$ cat config.mk
export PLATFORM = ihp-sg13g2
export DESIGN_NAME = pc_fetch_unit
export DESIGN_NICKNAME = d
export VERILOG_FILES = /design/src/rtl/pc_fetch_unit_pkg.sv /design/src/rtl/pc_fetch_unit_pc_reg.sv /design/src/rtl/pc_fetch_unit.sv
export SDC_FILE = /design/constraint.sdc
export NUM_CORES = 1
export LEC_CHECK = 0
export BUFFER_PORTS_ARGS = -buffer_cell sg13g2_buf_2
export CORE_UTILIZATION = 58
export CTS_CLUSTER_DIAMETER = 50
export DETAILED_ROUTE_END_ITERATION = 8
export PLACE_DENSITY = 0.91
export RECOVER_POWER = 25
export SKIP_CTS_REPAIR_TIMING = 1
export SYNTH_ARGS = -nofsm -noshare
export SYNTH_HDL_FRONTEND = slang
export SYNTH_SLANG_ARGS = --single-unit
$ cat constraint.sdc
create_clock -name clk -period 2.2 [get_ports clk]
set_clock_uncertainty 0.2 [all_clocks]
set_input_delay 0.33 -clock clk [delete_from_list [all_inputs] [get_ports clk]]
set_output_delay 0.33 -clock clk [all_outputs]
set_load 0.1 [all_outputs]
$ cat src/rtl/pc_fetch_unit_pkg.sv
// Shared definitions for the instruction-fetch stage: FSM states, the NOP word and the default reset PC.
package pc_fetch_unit_pkg;

  typedef enum logic [0:0] {
    S_FETCH = 1'b0,
    S_DRAIN = 1'b1
  } fetch_state_e;

  localparam logic [31:0] NOP_INSTR        = 32'h0000_0013;
  localparam logic [31:0] DEFAULT_RESET_PC = 32'h0000_0000;

endpackage

$ cat src/rtl/pc_fetch_unit_pc_reg.sv
// Program counter register: sync reset to RESET_PC, redirect load has priority over sequential increment.
module pc_reg #(
  parameter int                    DATA_WIDTH = 32,
  parameter logic [DATA_WIDTH-1:0] RESET_PC   = '0,
  parameter int                    PC_STEP    = 4
) (
  input  logic                  clk,
  input  logic                  rst,
  input  logic                  load,
  input  logic [DATA_WIDTH-1:0] load_pc,
  input  logic                  inc,
  output logic [DATA_WIDTH-1:0] pc
);

  logic [DATA_WIDTH-1:0] pc_reg_q;

  always_ff @(posedge clk) begin
    if (rst) begin
      pc_reg_q <= RESET_PC;
    end else if (load) begin
      pc_reg_q <= load_pc;
    end else if (inc) begin
      // Natural modulo-2^W wrap at the top of the address space.
      pc_reg_q <= pc_reg_q + DATA_WIDTH'(PC_STEP);
    end
  end

  assign pc = pc_reg_q;

endmodule

$ cat src/rtl/pc_fetch_unit.sv
// Instruction-fetch stage: PC, one-outstanding imem req/ack handshake and a 1-entry output register.
// Optional feature macro: PC_ALIGN_CHECK_EN (misaligned redirect reported via if_misalign).
module pc_fetch_unit
  import pc_fetch_unit_pkg::*;
#(
  parameter int                    DATA_WIDTH = 32,
  parameter logic [DATA_WIDTH-1:0] RESET_PC   = DATA_WIDTH'(DEFAULT_RESET_PC),
  parameter int                    PC_STEP    = 4
) (
  input  logic                  clk,
  input  logic                  rst,
  input  logic                  redirect_valid,
  input  logic [DATA_WIDTH-1:0] redirect_pc,
  output logic                  imem_req,
  output logic [DATA_WIDTH-1:0] imem_addr,
  input  logic                  imem_ack,
  input  logic [DATA_WIDTH-1:0] imem_rdata,
  output logic                  if_valid,
  output logic [DATA_WIDTH-1:0] if_pc,
  output logic [DATA_WIDTH-1:0] if_instr,
  input  logic                  if_ready
`ifdef PC_ALIGN_CHECK_EN
  ,
  output logic                  if_misalign
`endif
);

  fetch_state_e          state_reg, state_next;
  logic                  pending_reg, pending_next;
  logic [DATA_WIDTH-1:0] addr_hold_reg;
  logic                  if_valid_reg, if_valid_next;
  logic [DATA_WIDTH-1:0] if_pc_reg, if_pc_next;
  logic [DATA_WIDTH-1:0] if_instr_reg, if_instr_next;
  logic [DATA_WIDTH-1:0] pc, load_pc;
  logic                  pc_inc;
  logic                  issue_ok, transfer, ack_take;
  logic                  block_fetch, fill;

  pc_reg #(
    .DATA_WIDTH(DATA_WIDTH),
    .RESET_PC  (RESET_PC),
    .PC_STEP   (PC_STEP)
  ) u_pc_reg (
    .clk    (clk),
    .rst    (rst),
    .load   (redirect_valid),
    .load_pc(load_pc),
    .inc    (pc_inc),
    .pc     (pc)
  );

  assign issue_ok = !if_valid_reg | if_ready;
  assign transfer = if_valid_reg & if_ready;

  // An outstanding request is never dropped (only rst abandons it), so pending/drain keep req asserted.
  assign imem_req = !rst & (pending_reg | (state_reg == S_DRAIN) |
                            ((state_reg == S_FETCH) & issue_ok & !redirect_valid & !block_fetch));
  // While waiting for an ack, present the address of the original request even if pc was redirected.
  assign imem_addr = pending_reg ? addr_hold_reg : pc;
  assign ack_take  = imem_req & imem_ack;

`ifdef PC_ALIGN_CHECK_EN
  logic mis_pend_reg, fill_done_reg, misalign_reg;

  assign load_pc     = redirect_pc;
  assign block_fetch = mis_pend_reg;
  assign fill        = mis_pend_reg & !fill_done_reg & (state_reg == S_FETCH) & issue_ok & !redirect_valid;
  assign if_misalign = misalign_reg;

  always_ff @(posedge clk) begin
    if (rst) begin
      mis_pend_reg  <= 1'b0;
      fill_done_reg <= 1'b0;
      misalign_reg  <= 1'b0;
    end else if (redirect_valid) begin
      mis_pend_reg  <= (redirect_pc[1:0] != 2'b00);
      fill_done_reg <= 1'b0;
      misalign_reg  <= 1'b0;
    end else if (fill) begin
      fill_done_reg <= 1'b1;
      misalign_reg  <= 1'b1;
    end else if (transfer) begin
      misalign_reg  <= 1'b0;
    end
  end
`else
  assign load_pc     = redirect_pc & ~DATA_WIDTH'(3);
  assign block_fetch = 1'b0;
  assign fill        = 1'b0;
`endif

  always_comb begin
    state_next    = state_reg;
    pending_next  = imem_req & !imem_ack;
    if_valid_next = if_valid_reg;
    if_pc_next    = if_pc_reg;
    if_instr_next = if_instr_reg;
    pc_inc        = 1'b0;
    if (redirect_valid) begin
      if_valid_next = 1'b0;
      state_next    = (pending_reg & !ack_take) ? S_DRAIN : S_FETCH;
    end else if (state_reg == S_DRAIN) begin
      if (ack_take) state_next = S_FETCH;
      if (transfer) if_valid_next = 1'b0;
    end else if (ack_take) begin
      if_valid_next = 1'b1;
      if_pc_next    = pc;
      if_instr_next = imem_rdata;
      pc_inc        = 1'b1;
    end else if (fill) begin
      if_valid_next = 1'b1;
      if_pc_next    = pc;
      if_instr_next = DATA_WIDTH'(NOP_INSTR);
    end else if (transfer) begin
      if_valid_next = 1'b0;
    end
  end

  always_ff @(posedge clk) begin
    if (rst) begin
      state_reg     <= S_FETCH;
      pending_reg   <= 1'b0;
      addr_hold_reg <= '0;
      if_valid_reg  <= 1'b0;
      if_pc_reg     <= '0;
      if_instr_reg  <= '0;
    end else begin
      state_reg     <= state_next;
      pending_reg   <= pending_next;
      addr_hold_reg <= imem_addr;
      if_valid_reg  <= if_valid_next;
      if_pc_reg     <= if_pc_next;
      if_instr_reg  <= if_instr_next;
    end
  end

  assign if_valid = if_valid_reg;
  assign if_pc    = if_pc_reg;
  assign if_instr = if_instr_reg;

endmodule

== Word-level counts from Yosys, hierarchy flattened ==
Index checks and enable logic that the tools add are counted.
Operators by class
  reductions and logical operators: 8
  mux-type cells: 15
  $add $sub $neg: 1
  bitwise logic cells: 12
Operator list (count)
  two-way mux 32 bit: 5
  adder 32 x 3 -> 32 bit (second input constant): 1
  two-way mux 1 bit: 10
  AND 1 bit: 7
  logical NOT 1 bit: 5
  bitwise OR 1 bit: 3
  AND reduction 3 bit: 1
  inverter 1 bit: 2
  nonzero test 2 bit: 1
  OR reduction 2 bit: 1
Word-level totals
  logic and storage cells: 44
  register bits after elaboration: 131

== Depth between registers and ports, before layout ==
Gate-level depths: netlist of the first run.
  depth after elaboration: 12
  depth in mapped cells: 9

== Hierarchy ==
From an unflattened synthesis of the first run, not the netlist that was laid out.
Unflattened totals
  cells, all modules: 563
  area total of the unflattened synthesis: 11653.9 um^2
Modules (own cells, without submodules)
  pc_fetch_unit: cells an instance 329, times used 1, area an instance 8052.3 um^2
  pc_reg: cells an instance 234, times used 1, area an instance 3601.6 um^2

== Least setup slack after synthesis of the first run ==
OpenSTA, ideal clock, no wires.
  kind: reg2reg
  from: reg if_valid_reg, in the netlist if_valid
  to: reg pending_reg
  arrival time: 1.662 ns
  setup time: 0.124 ns
  cell stages (with the launch flop): 7
  path buffers: 2
  path slack: 0.214 ns
  data required time: 1.876 ns
  path through: dfrbpq_1 nand2b_1 a21oi_1 buf_4 buf_2 a21oi_1 nor2b_1
On the way
  word-level cells in the longest chain between the ends: 7
Ends and longest elaborated chain
  from (decl): line pc_fetch_unit.sv:31  | logic if_valid_reg, if_valid_next;
  from (signal assigned): line pc_fetch_unit.sv:131  | if_valid_reg <= if_valid_next;
  logical NOT 1 bit: line pc_fetch_unit.sv:52  | assign issue_ok = !if_valid_reg | if_ready;
  bitwise OR 1 bit: line pc_fetch_unit.sv:52
  AND 1 bit (2 in a row): line pc_fetch_unit.sv:57  | ((state_reg == S_FETCH) & issue_ok & !redirect_valid & !block_fetch));
  bitwise OR 1 bit: line pc_fetch_unit.sv:56  | assign imem_req = !rst & (pending_reg | (state_reg == S_DRAIN) |
  AND 1 bit: line pc_fetch_unit.sv:56
  named net imem_req: line pc_fetch_unit.sv:14  | output logic imem_req,
  AND 1 bit: line pc_fetch_unit.sv:94  | pending_next = imem_req & !imem_ack;
  to (signal assigned): line pc_fetch_unit.sv:129  | pending_reg <= pending_next;
  to (decl): line pc_fetch_unit.sv:29  | logic pending_reg, pending_next;
The timed path passes the listed nets, and every way through them passes these cells.
A chain may end at the register's enable or synchronous reset.

== Worst setup path after layout of the first run ==
  from: reg pending_reg
  to: out imem_addr[21]
On the way
  word-level cells in the longest chain between the ends: 1
Ends and longest elaborated chain
  two-way mux 32 bit: line pc_fetch_unit.sv:59  | assign imem_addr = pending_reg ? addr_hold_reg : pc;
  to (decl): line pc_fetch_unit.sv:15  | output logic [DATA_WIDTH-1:0] imem_addr,
No other way between the ends.

==> flow_metrics.py, run 1 <==
metrics = {
    "route": {
        "metal4WireLength_um": 2500,
        "drt_iter0_markers": 610,
        "wirelength_metal2_um": 15700,
        "vias": 6365,
        "routedWlPerCell_um": 29.9,
        "postRouteWirelength_um": 31300,
        "via_per_inst": 6.07,
        "ant_nets": 0,
        "drc_errors": 0,
        "wl_metal3_um": 13000,
        "drt_pass1_iterations": 5,
    },
    "sta": {
        "min_period_ps": 1990,
        "worst_margin_pin_slew_ps": 456,
        "slew_viol_final": 0,
        "drv_fanout": 1,
        "period_share": 0.905,
        "finalHoldWorstSlack_ps": -1.35,
        "slew_headroom": 0.818,
        "max_clock_freq_ghz": 0.502,
        "hold_violations": 1,
        "rsz0062_at_grt": "no",
        "finalSetupViolations": 0,
        "final.setup.tns_ps": 0,
    },
    "floorplan": {
        "std_cell_rows": 36,
        "die_h_um": 175,
        "pin_count": 167,
        "taps_inserted": 0,
        "chipWidth_um": 175,
        "start_util": 0.599,
        "core_area_sq_um": 18900,
        "die_area_sq_um": 30600,
    },
    "setup_path": {
        "cp_data_arrival_time_ps": 1460,
        "worstPathRequired_ps": 1670,
        "reg2reg_from": "u_pc_reg.pc[3]",
        "critPathLaunch": "pending_reg",
        "end_kind": "output port",
        "worst_setup_path_class": "reg -> out",
        "crit_path_max_fanout": 8,
        "timing.critical_path.from_type": "flop",
        "r2r.worst_path.cells": 7,
    },
    "run": {
        "cap_viol_max_count": 0,
    },
    "clock_network": {
        "clkSlewWorstSetupHoldPaths_ps": 30,
        "insertion_delay_ps": 370,
        "tritoncts.num_buffers": 49,
        "h-tree-depth": 5,
        "cts_tree": "built",
        "clock_path_buffers": 3,
        "clock-root-buffer": "sg13g2_buf_8",
        "numClockSinks": 127,
    },
    "power_and_ir_drop": {
        "power.density_cell_area_nw_per_um2": 435,
        "static_leakage_nw": 332,
        "design_power_total_w": 0.00699,
        "irDropWorstVdd_mv": 6.21,
    },
    "hold_path": {
        "whs_path_depth": 3,
        "hold_path.class": "in -> reg",
        "hold_start": "redirect_pc[13]",
    },
    "global_route": {
        "grt_pass1_vias": 5655,
        "grt_util_all_layers": 0.112,
        "grt_start_max_net_pins": 17,
        "grt_first_pass_wirelength_um": 39200,
        "initial_antenna_violation_count": 0,
        "globalRouteOverflowTotal": 0,
    },
    "synthesis": {
        "synthesis.area_sq_um": 11400,
        "synth-main-ff-cell": "sg13g2_dfrbpq_1",
        "yosys.area.top_type": "sg13g2_dfrbpq_1",
        "postSynthCellCount": 647,
        "postSynthRegisterBits": 127,
        "synth_top_area_frac": 0.548,
        "total_of_warnings_raised_by_yosys": 1,
        "synth_area_per_cell_sq_um": 17.5,
        "synth-seq-area-share": 0.548,
        "yosys.cell_types.count": 35,
        "ranking_of_synthesized_cells_by_area": "sg13g2_dfrbpq_1 (55%), sg13g2_nand2_1 (8.9%), sg13g2_a21oi_1 (7.1%), sg13g2_mux2_1 (3.8%), sg13g2_and2_1 (3.2%)",
    },
    "cells_and_area": {
        "synthToLayoutAreaGrowth_pct": 41.5,
        "ant_cells": 0,
        "design.final.nets": 1118,
        "layout-drive-gt1-share": 0.200,
    },
    "outcome": {
        "status": "complete, but fails checks",
        "failed_checks": "hold timing, fanout limit",
    },
    "placement": {
        "numPortBuffers": 162,
        "dpl.hpwl_um": 18300,
        "globalplace.congestion": 0.553,
    },
}
[power breakdown]
| part | switching [W] | internal, W | total, W |
|---|---|---|---|
| clock | 0.000913 | 0.00215 | 0.00307 |
| combinational | 0.000433 | 0.000207 | 0.000641 |
| sequential | 0.0000578 | 0.00323 | 0.00329 |
[cell usage in the layout, fill, tap and decap left out, types with 6 or more instances in the layout]
| cell | count |
|---|---|
| sg13g2_buf_16 | 17 |
| sg13g2_buf_8 | 37 |
| sg13g2_dfrbpq_1 | 127 |
| sg13g2_nand4_1 | 8 |
| sg13g2_nor2_1 | 6 |
| sg13g2_buf_1 | 89 |
| sg13g2_dlygate4sd3_1 | 61 |
| sg13g2_mux2_1 | 24 |
| sg13g2_a21oi_2 | 6 |
| sg13g2_nor3_1 | 10 |
| sg13g2_a21oi_1 | 89 |
| sg13g2_nand2_1 | 139 |
| sg13g2_nor4_1 | 16 |
| sg13g2_and2_1 | 40 |
| sg13g2_tiehi | 127 |
| sg13g2_nand3_1 | 13 |
| sg13g2_buf_2 | 140 |
| sg13g2_xnor2_1 | 21 |
| sg13g2_o21ai_1 | 30 |
| sg13g2_inv_1 | 10 |
| sg13g2_and4_1 | 11 |
[cells in the mapped netlist (8+ instances only)]
cell type,n
sg13g2_nand2_1,139
sg13g2_dfrbpq_1,127
sg13g2_a21oi_1,89
sg13g2_and2_1,40
sg13g2_buf_1,30
sg13g2_o21ai_1,30
sg13g2_buf_2,25
sg13g2_mux2_1,24
sg13g2_xnor2_1,21
sg13g2_nor4_1,16
sg13g2_nand3_1,13
sg13g2_and4_1,11
sg13g2_buf_8,10
sg13g2_nor3_1,10
sg13g2_inv_1,9
sg13g2_nand4_1,8
[metal layers]
| layer | part of all wire | vias up | GRT usage |
|---|---|---|---|
| Metal1 | - | 2955 | - |
| Metal4 | 0.080 | 15 | 0.00325 |
| Metal3 | 0.42 | 393 | 0.178 |
| Metal5 | 0.0029 | - | 0 |
| Metal2 | 0.50 | 3002 | 0.280 |
[critical path, stage by stage, from the launching register on]
cell	delay [ps]
sg13g2_dfrbpq_1	220
sg13g2_buf_1	190
sg13g2_buf_1	250
sg13g2_mux2_1	240
sg13g2_buf_2	210
[cells by family after synthesis]
group	share of synthesized area
AO/OA/AOI/OAI	0.106
XOR/XNOR	0.0268
buffers and inverters	0.0726
flip-flops	0.548
multiplexers	0.0384
other	0.00128
AND/OR/NAND/NOR	0.207
[path summary, 6_finish.rpt]
path / endpoint / slack (ps)
setup / recovery: imem_addr[21] / 210
hold / removal: u_pc_reg.pc[13] / -1
setup reg to reg: u_pc_reg.pc[29] / 400
hold reg to reg: if_pc[29] / 100
[layout make-up]
cell class	count	area [sq um]
fill	598	2870
inverter	10	56.2
sequential	127	6220
timing repair buffer	295	3050
clock buffer	49	1500
tie	129	936
multi-input combinational	437	4290
clock inverter	1	5.44
[per-stage QoR]
step / utilization / std cells / cell area (sq um) / setup slack (ps)
after floorplan: - / 774 / 12300 / 214
after global placement: 0.718 / 937 / 13600 / 349
after detailed placement: 0.718 / 937 / 13600 / 300
after CTS: 0.798 / 987 / 15100 / 269
after global routing: 0.848 / 1048 / 16100 / 99.4
final: 0.848 / 1048 / 16100 / 209
Note: power is estimated with default switching activity, not from simulation.
==> inputs of run 2 (changes only) <==
--- a/config.mk
+++ b/config.mk
@@ -5,9 +5,12 @@
 export SDC_FILE = /design/constraint.sdc
 export NUM_CORES = 1
 export LEC_CHECK = 0
+export ABC_CLOCK_PERIOD_IN_PS = 2200
 export BUFFER_PORTS_ARGS = -buffer_cell sg13g2_buf_2
-export CORE_UTILIZATION = 58
-export CTS_CLUSTER_DIAMETER = 50
+export CELL_PAD_IN_SITES_DETAIL_PLACEMENT = 1
+export CELL_PAD_IN_SITES_GLOBAL_PLACEMENT = 1
+export CORE_UTILIZATION = 46
+export CTS_CLUSTER_DIAMETER = 40
 export DETAILED_ROUTE_END_ITERATION = 8
 export PLACE_DENSITY = 0.91
 export RECOVER_POWER = 25
==> flow_metrics.py, run 2 (synthesized netlist as in run 1, its figures left out) <==
metrics = {
    "global_route": {
        "grtUsagemetal2": 0.254,
        "grt_util_all_layers": 0.100,
        "grt_start_max_net_pins": 17,
        "grt.metal4_usage": 0.00314,
        "global_route.usage.metal3": 0.156,
        "grt_pass1_vias": 5820,
        "grt_first_pass_wirelength_um": 41900,
        "globalRouteOverflowTotal": 0,
        "initial_antenna_violation_count": 0,
        "grt_busiest_layer": "Metal2",
    },
    "cells_and_area": {
        "most-common-layout-cells": "sg13g2_nand2_1 (139), sg13g2_buf_2 (139), sg13g2_dfrbpq_1 (127), sg13g2_tiehi (127), sg13g2_buf_1 (97)",
        "fin_area_sq_um": 16000,
        "synthToLayoutAreaGrowth_pct": 40.9,
        "design.final.nets": 1121,
        "layout-drive-gt1-share": 0.193,
        "postLayoutCoreUtil": 0.659,
        "ant_cells": 0,
    },
    "route": {
        "drt_pass1_iterations": 5,
        "drt_iter0_markers": 401,
        "drc_errors": 0,
        "postRouteWirelength_um": 31900,
        "routedWlPerCell_um": 30.4,
        "ant_nets": 0,
        "via_per_inst": 5.67,
        "vias": 5964,
    },
    "setup_path": {
        "cp_data_arrival_time_ps": 2150,
        "ff2ff_setup_slack_ps": 340,
        "worst_setup_path_class": "in -> reg",
        "end_kind": "flop",
        "crit_path_max_fanout": 8,
        "timing.critical_path.from_type": "input pin",
        "worstPathRequired_ps": 2210,
    },
    "sta": {
        "worst_margin_pin_slew_ps": 446,
        "drv_fanout": 1,
        "period_share": 0.972,
        "finalSetupViolations": 0,
        "finalHoldWorstSlack_ps": 1.76,
        "hold_violations": 0,
        "slew_headroom": 0.822,
        "min_period_ps": 2140,
        "slew_viol_final": 0,
        "max_clock_freq_ghz": 0.468,
    },
    "run": {
        "cap_viol_max_count": 0,
    },
    "placement": {
        "numPortBuffers": 162,
        "placed_cell_area_sq_um": 13500,
        "globalplace.congestion": 0.520,
        "dpl.hpwl_um": 20400,
    },
    "floorplan": {
        "pin_count": 167,
        "start_util": 0.468,
        "die_area_sq_um": 36900,
        "core_area_sq_um": 24300,
        "taps_inserted": 0,
        "die_h_um": 192,
        "chipWidth_um": 192,
        "std_cell_rows": 41,
    },
    "outcome": {
        "failed_checks": "fanout limit",
        "status": "complete, but fails checks",
    },
    "clock_network": {
        "cts_tree": "built",
        "h-tree-depth": 5,
        "tritoncts.num_buffers": 49,
        "clock_path_buffers": 3,
        "clkSlewWorstSetupHoldPaths_ps": 30,
        "insertion_delay_ps": 370,
        "clock-root-buffer": "sg13g2_buf_8",
        "numClockSinks": 127,
    },
    "power_and_ir_drop": {
        "power.density_cell_area_nw_per_um2": 436,
        "design_power_total_w": 0.00697,
        "irDropWorstVdd_mv": 6.32,
        "static_leakage_nw": 523,
    },
    "hold_path": {
        "hold_path.class": "in -> reg",
    },
}
run 2: critical path, stage by stage:
cell and delay (ps):
sg13g2_dlygate4sd3_1 370, sg13g2_buf_1 130, sg13g2_inv_1 60, sg13g2_a21oi_1 90, sg13g2_buf_1 140, sg13g2_nor3_1 140, sg13g2_buf_2 180, sg13g2_buf_1 190
sg13g2_buf_1 220, sg13g2_nand2_1 150, sg13g2_a21oi_1 160
run 2: layout make-up:
type                    count  area, sq um
tie cells                 129          936
fillers                  1526         8260
clock inverters             1         5.44
multi-input cells         437         4290
flip-flops and latches    127         6220
clock buffers              49         1500
inverters                  10         54.4
repair buffers            298         2980
run 2: through the flow:
step | TNS [ps] | worst slack, ps | std cells
finish | 0 | 61.3 | 1051
global route | -102 | -102 | 1051
CTS | 0 | 197 | 989
detailed placement | 0 | 154 | 939
global placement | 0 | 245 | 939
floorplan | 0 | 214 | 774
run 2: per-layer routing:
metal	routed length, um	vias up
Metal1	-	2963
Metal2	17700	2843
Metal3	13200	156
Metal4	977	2
Metal5	7	-
run 2: final timing paths:
| check | start | end | cells past startpoint |
|---|---|---|---|
| setup / recovery | redirect_valid | if_instr[30] | 11 |
| hold / removal | redirect_pc[5] | u_pc_reg.pc[5] | 3 |
| setup reg to reg | if_valid | if_instr[30] | 9 |
| hold reg to reg | if_pc[12] | if_pc[12] | 2 |
run 2: where the power goes:
group / switching [W] / internal [W]
Sequential: 0.0000531 / 0.00323
Clock: 0.000897 / 0.00215
Combinational: 0.000432 / 0.000202
Total: 0.00138 / 0.00559
